==> src/rtl/i_ram_loader.sv <==
// i_ram_loader: boot-time instruction RAM writer.
// Receives a framed byte stream (sync, LEN_LO, LEN_HI, LEN x {lo, hi}, CHK)
// from the UART receiver and writes 16-bit words into the instruction RAM.
// The CPU is held in reset until the image's checksum matches.
// Optional feature: define LOADER_TIMEOUT_EN to abort a stalled frame after
// timeout_cycles idle clocks (otherwise a stalled frame waits indefinitely).
module i_ram_loader #(
    parameter int unsigned addr_width     = 12,
    parameter logic [7:0]  sync_byte      = 8'h55,
    parameter int unsigned timeout_cycles = 1000000
) (
    input  logic                  clk,
    input  logic                  rst,
    input  logic [7:0]            rx_data,
    input  logic                  rx_valid,
    output logic [addr_width-1:0] w_addr,
    output logic [15:0]           din,
    output logic                  w_en,
    output logic                  cpu_rst,
    output logic                  done,
    output logic                  error,
    output logic [addr_width:0]   words_loaded
);

    localparam int unsigned CNT_W    = addr_width + 1;
    localparam int unsigned LEN_W    = 16;
    localparam int unsigned CAPACITY = 1 << addr_width;

    typedef enum logic [2:0] {
        IDLE    = 3'd0,
        LEN_LO  = 3'd1,
        LEN_HI  = 3'd2,
        DATA_LO = 3'd3,
        DATA_HI = 3'd4,
        CHECK   = 3'd5,
        DONE    = 3'd6,
        ERROR   = 3'd7
    } state_t;

    state_t                  state_q, state_d;
    logic [7:0]              len_lo_q, len_lo_d;
    logic [CNT_W-1:0]        len_q, len_d;
    logic [7:0]              lo_q, lo_d;
    logic [7:0]              sum_q, sum_d;
    logic [CNT_W-1:0]        words_q, words_d;
    logic [addr_width-1:0]   w_addr_q, w_addr_d;
    logic [15:0]             din_q, din_d;
    logic                    w_en_q, w_en_d;
    logic                    cpu_rst_q, cpu_rst_d;
    logic                    done_q, done_d;
    logic                    error_q, error_d;

    logic [LEN_W-1:0]        len_full_c;
    logic [CNT_W-1:0]        words_inc_c;

    assign len_full_c  = {rx_data, len_lo_q};
    assign words_inc_c = words_q + CNT_W'(1);

`ifdef LOADER_TIMEOUT_EN
    localparam int unsigned TMO_W = (timeout_cycles > 1) ? $clog2(timeout_cycles) : 1;

    logic [TMO_W-1:0] tmo_q, tmo_d;

    // Inter-byte idle counter register.
    always_ff @(posedge clk) begin
        if (rst) begin
            tmo_q <= '0;
        end else begin
            tmo_q <= tmo_d;
        end
    end
`endif

    // State and output registers.
    always_ff @(posedge clk) begin
        if (rst) begin
            state_q   <= IDLE;
            len_lo_q  <= '0;
            len_q     <= '0;
            lo_q      <= '0;
            sum_q     <= '0;
            words_q   <= '0;
            w_addr_q  <= '0;
            din_q     <= '0;
            w_en_q    <= 1'b0;
            cpu_rst_q <= 1'b1;
            done_q    <= 1'b0;
            error_q   <= 1'b0;
        end else begin
            state_q   <= state_d;
            len_lo_q  <= len_lo_d;
            len_q     <= len_d;
            lo_q      <= lo_d;
            sum_q     <= sum_d;
            words_q   <= words_d;
            w_addr_q  <= w_addr_d;
            din_q     <= din_d;
            w_en_q    <= w_en_d;
            cpu_rst_q <= cpu_rst_d;
            done_q    <= done_d;
            error_q   <= error_d;
        end
    end

    // Frame parser: next state, word assembly, checksum and write strobe.
    always_comb begin
        state_d   = state_q;
        len_lo_d  = len_lo_q;
        len_d     = len_q;
        lo_d      = lo_q;
        sum_d     = sum_q;
        words_d   = words_q;
        w_addr_d  = w_addr_q;
        din_d     = din_q;
        w_en_d    = 1'b0;
        cpu_rst_d = 1'b1;
        done_d    = 1'b0;
        error_d   = 1'b0;

        if (rx_valid) begin
            case (state_q)
                IDLE, ERROR: begin
                    if (rx_data == sync_byte) begin
                        state_d = LEN_LO;
                        sum_d   = '0;
                        words_d = '0;
                    end
                end
                LEN_LO: begin
                    len_lo_d = rx_data;
                    state_d  = LEN_HI;
                end
                LEN_HI: begin
                    if ({1'b0, len_full_c} > 17'(CAPACITY)) begin
                        state_d = ERROR;
                    end else if (len_full_c == '0) begin
                        state_d = CHECK;
                    end else begin
                        len_d   = CNT_W'(len_full_c);
                        state_d = DATA_LO;
                    end
                end
                DATA_LO: begin
                    lo_d    = rx_data;
                    sum_d   = sum_q + rx_data;
                    state_d = DATA_HI;
                end
                DATA_HI: begin
                    sum_d    = sum_q + rx_data;
                    w_en_d   = 1'b1;
                    w_addr_d = words_q[addr_width-1:0];
                    din_d    = {rx_data, lo_q};
                    words_d  = words_inc_c;
                    state_d  = (words_inc_c == len_q) ? CHECK : DATA_LO;
                end
                CHECK: begin
                    state_d = (rx_data == sum_q) ? DONE : ERROR;
                end
                DONE: begin
                    state_d = DONE;
                end
                default: begin
                    state_d = IDLE;
                end
            endcase
        end

`ifdef LOADER_TIMEOUT_EN
        // Only in-frame states age; any received byte restarts the count.
        tmo_d = '0;
        if (!rx_valid && (state_q == LEN_LO || state_q == LEN_HI ||
                          state_q == DATA_LO || state_q == DATA_HI ||
                          state_q == CHECK)) begin
            if (tmo_q == TMO_W'(timeout_cycles - 1)) begin
                state_d = ERROR;
            end else begin
                tmo_d = tmo_q + TMO_W'(1);
            end
        end
`endif

        done_d    = (state_d == DONE);
        error_d   = (state_d == ERROR);
        cpu_rst_d = (state_d != DONE);
    end

    assign w_addr       = w_addr_q;
    assign din          = din_q;
    assign w_en         = w_en_q;
    assign cpu_rst      = cpu_rst_q;
    assign done         = done_q;
    assign error        = error_q;
    assign words_loaded = words_q;

endmodule

==> config.mk <==
export PLATFORM = asap7
export DESIGN_NAME = i_ram_loader
export DESIGN_NICKNAME = d
export VERILOG_FILES = /design/src/rtl/i_ram_loader.sv
export SDC_FILE = /design/constraint.sdc
export NUM_CORES = 1
export LEC_CHECK = 0
export BUFFER_PORTS_ARGS = -buffer_cell BUFx2_ASAP7_75t_R
export CORE_MARGIN = 1
export CORE_UTILIZATION = 33
export CORNER = WC
export CTS_CLUSTER_DIAMETER = 8
export DETAILED_ROUTE_END_ITERATION = 12
export GPL_TIMING_DRIVEN = 0
export SYNTH_ARGS = -nofsm -noshare
export SYNTH_HDL_FRONTEND = slang
export SYNTH_SLANG_ARGS = --single-unit
==> constraint.sdc <==
# times in ps, capacitances in fF
create_clock -name clk -period 970 [get_ports clk]
set_clock_uncertainty 5 [all_clocks]
set_input_delay 194 -clock clk [delete_from_list [all_inputs] [get_ports clk]]
set_output_delay 194 -clock clk [all_outputs]
set_load 10 [all_outputs]
# Yosys cells after proc, flatten, opt, wreduce, memory -nomap -nowiden
# Index checks and enable logic that the tools add are counted.
[totals]
reg_bits = 85
input_bits = 11
out_inout_bits = 45
[classes]
n_addsub = 2
magnitude_cmp = 1
n_eq_ne = 14
mux = 12
n_bitwise = 3
n_reduce_logical = 13
[ops]
columns = ["op", "n"]
rows = [
  ["13-bit one-hot mux with 2 select lines", 1],
  ["3-bit one-hot mux with 7 select lines", 1],
  ["3-bit == test, second input constant", 6],
  ["16-bit by 13-bit greater-than comparator with 1-bit output, second input constant", 1],
  ["16-bit logical NOT", 1],
  ["8-bit one-hot mux with 2 select lines", 1],
  ["3-bit two-way mux", 5],
  ["13-bit by 1-bit adder with 13-bit output, second input constant", 1],
  ["13-bit == test", 1],
  ["13-bit two-way mux", 1],
  ["8-bit adder", 1],
  ["8-bit by 7-bit == test with 1-bit output, second input constant", 1],
  ["8-bit == test", 1],
  ["8-bit two-way mux", 1],
  ["3-bit by 2-bit == test with 1-bit output, second input constant", 2],
  ["2-bit AND reduction", 3],
  ["3-bit AND reduction", 2],
  ["2-bit OR reduction", 3],
  ["4-bit AND reduction", 1],
  ["2-bit nonzero test", 2],
  ["3-bit by 1-bit == test with 1-bit output, second input constant", 1],
  ["3-bit logical NOT", 1],
  ["3-bit != test, second input constant", 1],
  ["1-bit inverter", 3],
  ["other kinds (2)", 3],
]

# Logic depth before layout (Yosys ltp)
# Gate-level depths: netlist (run 1).
[depth]
depth_word = 6
depth_mapped = 16

# Worst setup path before layout (run 1)
# No wires, ideal clock.
[synth_timing]
path_kind = "in2reg"
startpoint = "input port rx_data[0]"
endpoint = "register sum_q[7]"
setup_time_ps = 28.3
arrival_time_ps = 720.7
required_time_ps = 936.7
path_slack_ps = 216.0
stages = 16
cell_sequence = "BUFx3 INVx1 OR2x2 FAx1 FAx1 INVx1 FAx1 INVx1 FAx1 FAx1 FAx1 XOR2x2 INVx1 OA21x2 NOR2x1 OA21x2"
[synth_between]
elab_chain_cells = 3
elab_cells_between_ends = 5
classes_between = "add/sub: 1; eq/ne: 2; mux: 1; reduce/logical: 1"
[synth_rtl]
columns = ["item", "line_no", "rtl"]
rows = [
  ["start: declaration", "14", "input logic [7:0] rx_data,"],
  ["branches (longest 3 deep; another with 8-bit adder)", "-", ""],
  ["end signal: assignment", "94", "sum_q <= sum_d;"],
  ["end: declaration", "44", "logic [7:0] sum_q, sum_d;"],
]
# Several ways; the timed one is not identified.
# A chain may end at the register's enable or synchronous reset.

# Worst setup path in the final report (run 1)
# Same ends and word-level chain as after synthesis.

==> results of run 1 <==
-- flip-flops by register name (all words and copies together) (netlist names) --
signal        cells
cpu_rst           1
din              16
done              1
error             1
len_lo_q          8
len_q            13
lo_q              8
state_q           3
sum_q             8
w_addr           12
w_en              1
words_loaded     13
-- final cells by class --
class,count,area [um2]
Clock inverter,3,0.277
Sequential cell,85,24.8
Tap cell,104,3.03
Clock buffer,13,1.75
Buffer,95,7.39
Inverter,76,3.32
Multi-Input combinational cell,295,32.3
Fill cell,1007,124
Timing Repair Buffer,52,3.79
-- metal layers --
metal  wire length (um)  global-route usage, %  up-vias
M1                    -                      -     1874
M2                  561                   14.2     2558
M3                  672                   13.3      187
M4                   94                   2.37       36
M5                   30                   1.57        0
M6                    0                      0        0
M7                    0                      0        -
-- worst reg2reg max path: cells and delay by family (launching register included) --
family | cells | stage delay, ps
xor gates and xnor gates | 1 | 59
AOI/OAI and AO/OA | 2 | 71
buffers and inverters | 3 | 69
and+or+nand+nor | 2 | 66
adders and majority gates | 6 | 253
DFF | 1 | 106
-- placed cells by master (no fill, tap or decap), types with 2 or more instances in the layout --
cell type  netlist  routed
BUFx2           79     132
DFFHQNx1        85      85
INVx1           76      76
NAND2x1         63      63
OA211x2         62      62
OA21x2          19      19
NOR2x1          19      19
OR3x1           19      19
XNOR2x2         13      13
XOR2x2          13      13
BUFx3           12      12
AO21x1          12      12
AND4x1           9       9
AND3x1           9       9
BUFx4            0       9
AND2x2           8       8
AO32x1           7       7
OAI21x1          6       6
FAx1             6       6
BUFx6f           4       4
OR2x2            4       4
AND5x1           3       3
OAI22x1          3       3
OR4x1            3       3
OR4x2            2       2
NOR3x1           2       2
OA22x2           2       2
AND2x4           2       2
AOI21x1          2       2
INVx5            0       2
-- power by group --
group	switching [mW]	leakage (nW)	internal, mW
sequential	0.000505	214	0.0819
combinational	0.00691	925	0.00474
clock	0.0293	36.4	0.0282
total	0.0368	1180	0.115
-- path summary, 6_finish.rpt --
path                                  startpoint               end  slack (ps)  depth (start not counted)
worst max-delay path                  rx_data[0]          sum_q[7]         279                         16
worst min-delay path            words_loaded[12]  words_loaded[12]         109                          2
worst max register to register          sum_q[0]          sum_q[7]         322                         14
worst min register to register  words_loaded[12]  words_loaded[12]         109                          2
-- cells by family after synthesis --
group / count (synthesis) / synth area share [%]
AO/OA/AOI/OAI: 117 / 19.7
AND/OR/NAND/NOR: 146 / 19.9
flip-flops: 85 / 36.6
adder cells (fa/ha/maj): 6 / 1.81
buffers and inverters: 171 / 15.8
XOR/XNOR: 26 / 6.15
-- per-stage QoR --
step                      hold slack (ps)  cell area, um2
after floorplan                       104            67.8
after global placement                109            74.6
after detailed placement              109            74.6
after CTS                             110            76.6
after global routing                  115            76.6
final                                 109            76.6
==> out/metrics.yaml, run 1 <==
final_layout:
  antenna_cells: 0
  utilization_pct: 38.3
  synthToLayoutAreaGrowth_pct: 13.1
  drive_gt1_share_pct: 47.0
  final_cells: 723
  finalNetCount: 631
setup_path:
  crit_fanout: 9
  worstSetupStartpointType: "primary input"
  cp-end-kind: "flip-flop"
  cpMaxStageDelayCell: "XOR2x2"
  required_ps: 1041
  path_cells: "BUFx3, INVx1, OR2x2, FAx1, FAx1, INVx1, FAx1, INVx1, FAx1, FAx1, FAx1, XOR2x2, INVx1, OA21x2, NOR2x1, OA21x2"
  critPathMaxStageDelay_ps: 59
  critPathBufInv: 5
  critical_path_class: "in2reg"
  cp_common_cell: "FAx1"
  crit_arrival_ps: 762
  crit_family: "adder cells"
cts:
  numCtsBuffers: 9
  path_clk_slew_ps: 38
  clockBufferDepth: 2
  cts_resized: 0
  clkSinkCount: 85
  cts_setup_buffers: 0
  clk_latency_ps: 97
  cts_tree: "built"
  ctsHoldBuffers: 0
  cts-root-buf: "BUFx4"
  h-tree-depth: 3
logic_synthesis:
  ys_warn_count: 1
  ys_async_sr_fraction_pct: 0
  synth_nets: 568
  synth-seq-cells: 85
  yosysTopAreaCell: "DFFHQNx1"
  synth_area_per_cell_um2: 0.123
  yosys-top-cells-count: "DFFHQNx1, BUFx2, INVx1"
  yosysMostFrequentCell: "DFFHQNx1"
  synth_top_cells_by_area: "DFFHQNx1, OA211x2, BUFx2, NAND2x1, INVx1"
  ys.flop_type: "DFFHQNx1"
  yosysUniqueCellTypes: 35
  ys_seq_area_share_pct: 36.6
  syn-cell-area_um2: 67.8
  synth_top_area_share_pct: 36.6
  synthCells: 551
place:
  io_buffer_count: 52
  pre_cts_ws_ps: 172
  dp_hpwl_um: 1030
  post-place-cells: 707
  gp_congestion: 0.561
die:
  die_h_um: 16.3
  ioPinCount: 56
  core_area_um2: 200
  die-area_um2: 267
  start_util_pct: 33.9
  rows: 52
  die_x_um: 16.3
route:
  routed_wl_um: 1360
  dr_total_vias: 4655
  dr.pass1.iters: 4
  dr.first_iter.drc_count: 127
  ant_nets: 0
  drc: 0
  wl_per_cell_um: 1.88
  vias_per_cell: 6.44
global_routing:
  gr-total-overflow: 0
  grt_pass1_vias: 4477
  grt_start_max_net_pins: 15
  grtUsageTotal_pct: 6.48
  grt_pass1_wl_um: 2190
timing:
  slew_headroom_pct: 66.1
  setup_ws_ps: 279
  layout_min_cycle_time_ps: 691
  finalHoldViolCount: 0
  tns_ps: 0
  clock.fmax_mhz: 1450
  rsz0062_at_grt: "false"
  finalSetupViolCount: 0
  drv_slew: 0
  tightest_slew_ps: 108
  finalCritPeriodShare_pct: 71.2
power_and_ir_drop:
  p_total_mw: 0.153
  power_leakage_nw: 1180
  ir_drop_mv: 0.651
  power_density_nw_per_um2: 1990
worst_hold_path:
  hold_path.class: "reg2reg"
run_status:
  status: "finished clean"
job:
  maxCapViolations: 0
Power figures use the tool's default switching activity.
==> run 2, diff against run 1 <==
==> constraint.sdc (replaced) <==
# times in ps, capacitances in fF
create_clock -name clk -period 600 [get_ports clk]
set_clock_uncertainty 5 [all_clocks]
set_input_delay 120 -clock clk [delete_from_list [all_inputs] [get_ports clk]]
set_output_delay 120 -clock clk [all_outputs]
set_load 10 [all_outputs]
==> run 2 against run 1 <==
The flow now finishes with violations (setup timing). Final cell count rose by 0.28%. Non-clock buffer count grew 2. Critical path type is now reg2reg. Largest cell class unchanged. Clock-buffer cell count shrank 1. Largest power group unchanged.
==> out/metrics.yaml, run 2 (synthesis results as in run 1) <==
setup_path:
  crit_fanout: 2
  required_ps: 674
  critical_path_class: "reg2reg"
  crit_arrival_ps: 699
  cp-end-kind: "flip-flop"
  worstSetupStartpointType: "flip-flop"
die:
  core_area_um2: 200
  die_x_um: 16.3
  die-area_um2: 267
  die_h_um: 16.3
  rows: 52
  ioPinCount: 56
  start_util_pct: 33.9
place:
  dpl_cell_area_um2: 74.8
  gp_congestion: 0.552
  dp_hpwl_um: 1030
  io_buffer_count: 52
timing:
  drv_slew: 0
  finalCritPeriodShare_pct: 104
  finalSetupViolCount: 1
  finalHoldViolCount: 0
  clock.fmax_mhz: 1600
  slew_headroom_pct: 64.4
  setup_ws_ps: -25.2
  tightest_slew_ps: 114
  tns_ps: -25.2
  holdWs_ps: 72.4
  rsz0062_at_grt: "true"
  layout_min_cycle_time_ps: 625
power_and_ir_drop:
  power_leakage_nw: 1180
  power_density_nw_per_um2: 3170
  ir_drop_mv: 1.20
  p_total_mw: 0.244
route:
  ant_nets: 0
  wl_m2_um: 554
  routed_wl_um: 1360
  dr_wl_m3_um: 659
  dr.pass1.iters: 4
  vias_per_cell: 6.47
  dr_total_vias: 4688
  drc: 0
  wl_m4_um: 112
  highest_layer: "M5"
  dr.first_iter.drc_count: 155
  wl_per_cell_um: 1.87
cts:
  h-tree-depth: 3
  cts-root-buf: "BUFx4"
  path_clk_slew_ps: 42
  clkSinkCount: 85
  clockBufferDepth: 2
  clk_latency_ps: 98
  numCtsBuffers: 9
  cts_tree: "built"
final_layout:
  largest_reg_flops: 16
  final_cell_mix: "BUFx2, DFFHQNx1, INVx1, NAND2x1, OA211x2"
  synthToLayoutAreaGrowth_pct: 13.8
  fill_cells: 997
  final_area_um2: 77.1
  antenna_cells: 0
  final_common_cell: "BUFx2"
  utilization_pct: 38.5
  drive_gt1_share_pct: 47.5
  finalNetCount: 633
run_status:
  status: "complete, but fails checks"
  failed_checks: "setup timing"
job:
  maxCapViolations: 0
global_routing:
  grt_pass1_vias: 4411
  gr-total-overflow: 0
  grtUsageTotal_pct: 6.35
  grt_pass1_wl_um: 2150
  grt_start_max_net_pins: 16
worst_hold_path:
  hold_path.class: "in2reg"
-- run 2: repair_timing --
action,in CTS,in global routing
hold buffers,0,0
pin swaps,3,0
setup buffers,2,0
resized for setup,0,0
endpoints found under the setup margin,2,2
-- run 2: worst paths after layout --
check | to | startpoint | cells past startpoint | slack [ps]
worst max-delay path | sum_q[7] | sum_q[0] | 14 | -25
worst min-delay path | sum_q[0] | rx_data[0] | 3 | 72
worst max register to register | sum_q[7] | sum_q[0] | 14 | -25
worst min register to register | sum_q[2] | sum_q[2] | 2 | 110
-- run 2: metrics by stage --
step / worst slack, ps / cells
after floorplan: -70.7 / 551
after global placement: -96.9 / 707
after detailed placement: -109 / 707
after CTS: -30.4 / 725
after global routing: -53.5 / 725
final: -25.2 / 725
-- run 2: final cells by class --
class	count	area, um2	area share [%]
Buffer	95	7.57	9.81
Tap cell	104	3.03	3.93
Timing Repair Buffer	54	3.94	5.10
Inverter	76	3.37	4.37
Clock buffer	12	1.55	2.00
Multi-Input combinational cell	295	32.3	41.8
Sequential cell	85	24.8	32.1
Clock inverter	4	0.642	0.832
-- run 2: per-layer routing --
metal	track usage, %	vias to the layer above
M7	0	-
M6	0	0
M3	12.7	214
M4	2.64	31
M2	14.1	2565
M1	-	1878
M5	1.40	0
-- run 2: critical path, cell delays in order (launching register included) --
cell and delay, ps:
DFFHQNx1 87, OR2x2 44, FAx1 47, FAx1 39, INVx1 30, FAx1 32, INVx1 31, FAx1 38
FAx1 56, FAx1 43, XOR2x2 59, INVx2 11, OA21x2 36, NOR2x1 15, OA21x2 33
-- run 2: power by group --
part | internal [mW] | leakage (nW) | total [mW] | switching (mW)
Sequential | 0.132 | 214 | 0.133 | 0.000833
Combinational | 0.00794 | 933 | 0.0200 | 0.0111
Clock | 0.0416 | 35.1 | 0.0911 | 0.0495
Total | 0.182 | 1180 | 0.244 | 0.0614
==> run 3, diff against run 2 <==
--- a/config.mk
+++ b/config.mk
@@ -5,6 +5,7 @@
 export SDC_FILE = /design/constraint.sdc
 export NUM_CORES = 1
 export LEC_CHECK = 0
+export ABC_AREA = 1
 export BUFFER_PORTS_ARGS = -buffer_cell BUFx2_ASAP7_75t_R
 export CORE_MARGIN = 1
 export CORE_UTILIZATION = 33
==> run 3 against run 2 <==
The flow still finishes with violations (setup timing). Synthesized area is 5.7% higher. Combinational power grew to 4.0 times the previous value. Clock power shrank 3.3%. Sequential power up 12%. Total power up 30%. Die area up 5.0%. Worst setup slack better by 24 ps. Clock-buffer cell count down 2.
==> out/metrics.yaml, run 3 <==
global_routing:
  grtUsageTotal_pct: 6.47
  grt_pass1_vias: 4731
  grt_pass1_wl_um: 2350
  grt_start_max_net_pins: 16
  gr-total-overflow: 0
power_and_ir_drop:
  power_frac_comb_pct: 25.4
  internal_power_mw: 0.215
  p_total_mw: 0.317
  ir_drop_mv: 0.965
  power_density_nw_per_um2: 3920
  clkPwrFrac_pct: 27.8
  switching_share_pct: 32.0
  p_seq_share_pct: 46.9
  p_sw_mw: 0.101
  power_leakage_nw: 1130
route:
  vias_per_cell: 6.45
  wl_per_cell_um: 1.91
  drc: 0
  dr_total_vias: 4963
  routed_wl_um: 1470
  dr.pass1.iters: 4
  dr_wl_m3_um: 714
  ant_nets: 0
  wl_m2_um: 614
  wl_m4_um: 98
  dr.first_iter.drc_count: 128
cts:
  ctsHoldBuffers: 0
  clockBufferDepth: 2
  clk_latency_ps: 96
  clkSinkCount: 85
  path_clk_slew_ps: 40
  cts_tree: "built"
  h-tree-depth: 3
  numCtsBuffers: 9
  cts-root-buf: "BUFx4"
final_layout:
  finalNetCount: 673
  final_common_cell: "BUFx2"
  antenna_cells: 0
  synthToLayoutAreaGrowth_pct: 12.9
  largest_reg_flops: 16
  final_cell_mix: "BUFx2, INVx1, DFFHQNx1, NAND2x1, OA21x2"
  drive_gt1_share_pct: 41.9
logic_synthesis:
  synth_top_area_share_pct: 34.6
  synth-simple-area-share_pct: 20.4
  syn-cell-area_um2: 71.7
  yosysMostFrequentCell: "INVx1"
  ys_seq_area_share_pct: 34.6
  synth_top_cells_by_area: "DFFHQNx1, BUFx2, OA21x2, INVx1, NAND2x1"
  synth-adder-area-share_pct: 1.71
  yosys.area_share.xor_xnor_pct: 5.15
  ys.flop_type: "DFFHQNx1"
  synth_area_per_cell_um2: 0.121
  synth_compound_area_share_pct: 24.0
  synth_nets: 607
  ys_async_sr_fraction_pct: 0
  synth_comb_area_leader: "compound AO/OA/AOI/OAI gates"
  synthCells: 590
  yosysTopAreaCell: "DFFHQNx1"
  synth-seq-cells: 85
  yosys-top-cells-count: "INVx1, DFFHQNx1, BUFx2"
  yosysUniqueCellTypes: 33
  ys_warn_count: 1
timing:
  rsz0062_at_grt: "true"
  clock.fmax_mhz: 1660
  finalHoldViolCount: 0
  layout_min_cycle_time_ps: 601
  holdWs_ps: 37.9
  tightest_slew_ps: 120
  slew_headroom_pct: 62.6
  finalSetupViolCount: 2
  drv_slew: 0
  setup_ws_ps: -1.39
  finalCritPeriodShare_pct: 100
die:
  die-area_um2: 280
  die_h_um: 16.7
  die_x_um: 16.7
  ioPinCount: 56
  start_util_pct: 33.5
  rows: 54
  core_area_um2: 214
run_status:
  failed_checks: "setup timing"
  status: "complete, but fails checks"
setup_path:
  path_cells: "OR2x2, FAx1, FAx1, INVx1, FAx1, INVx1, FAx1, FAx1, FAx1, OAI21x1, OA211x2, BUFx3"
  crit_fanout: 2
  cpMaxStageDelayCell: "DFFHQNx1"
  r2r_setup_slack_ps: -1
  cp_common_cell: "FAx1"
  critical_path_class: "reg2reg"
  cp-end-kind: "flip-flop"
  worstSetupStartpointType: "flip-flop"
  critPathMaxStageDelay_ps: 90
  critPathBufInv: 3
  required_ps: 673
  crit_family: "adder cells"
  crit_arrival_ps: 675
place:
  io_buffer_count: 53
  dp_hpwl_um: 1140
  pre_cts_ws_ps: -127
  gp_congestion: 0.575
job:
  maxCapViolations: 0
worst_hold_path:
  hold_path.class: "in2reg"
## run 3: cell count changes in the layout (fill, tap and decap cells not counted), sizes merged, moves of 19 or more
cell / previous run / this run
BUF: 161 / 136
OA21: 19 / 46
OA211: 62 / 34
NOR2: 19 / 38
INV: 79 / 111
## run 3: final timing paths
check | startpoint | end | cells after the start
min | rst | state_q[1] | 2
min reg2reg | din[4] | din[4] | 1
max | sum_q[0] | sum_q[6] | 12
max reg2reg | sum_q[0] | sum_q[6] | 12
## run 3: cell families after synthesis
kind of cell / after synthesis
buffers and inverters: 176
flip-flops: 85
AND/OR/NAND/NOR: 147
AO/OA/AOI/OAI: 153
adder cells (fa/ha/maj): 6
XOR/XNOR: 23
## run 3: stage by stage
stage               utilization (%)  area (um2)  TNS, ps  instances
CTS                            37.8        80.9    -24.4        769
finish                         37.8        80.9    -1.79        769
floorplan                         -        71.8    -34.1        590
detailed placement             36.8        78.8     -326        751
global route                   37.8        80.9    -63.3        769
global placement               36.8        78.8     -297        751
## run 3: area by class of cell
class / count / area (um2)
buffer: 71 / 5.47
clock buffer: 10 / 1.36
clock inverter: 6 / 0.525
fill: 1034 / 133
inverter: 105 / 4.83
multi-input combinational: 329 / 36.7
sequential: 85 / 24.8
tap: 108 / 3.15
timing repair buffer: 55 / 4.02
## run 3: timing repair
| action | CTS | global route |
|---|---|---|
| endpoints found under the setup margin | 2 | 2 |
| pin swaps | 3 | 1 |
| setup buffers | 2 | 0 |
| resized for setup | 1 | 0 |
| gates cloned | 0 | 0 |
## run 3: power by group through the flow
stage	clock network (mW)	logic, mW	registers, mW
floorplan	0	0.0678	0.154
global placement	0	0.0792	0.155
detailed placement	0	0.0800	0.155
CTS	0.0892	0.0809	0.149
global route	0.0937	0.0841	0.149
finish	0.0881	0.0804	0.149
## run 3: metal layers
metal,share of wire [%],track usage [%],up-vias
M7,0,0,-
M6,0,0,0
M5,3.0,2.03,0
M4,6.7,1.10,41
M3,49,13.0,221
M2,42,15.3,2718
M1,-,-,1983
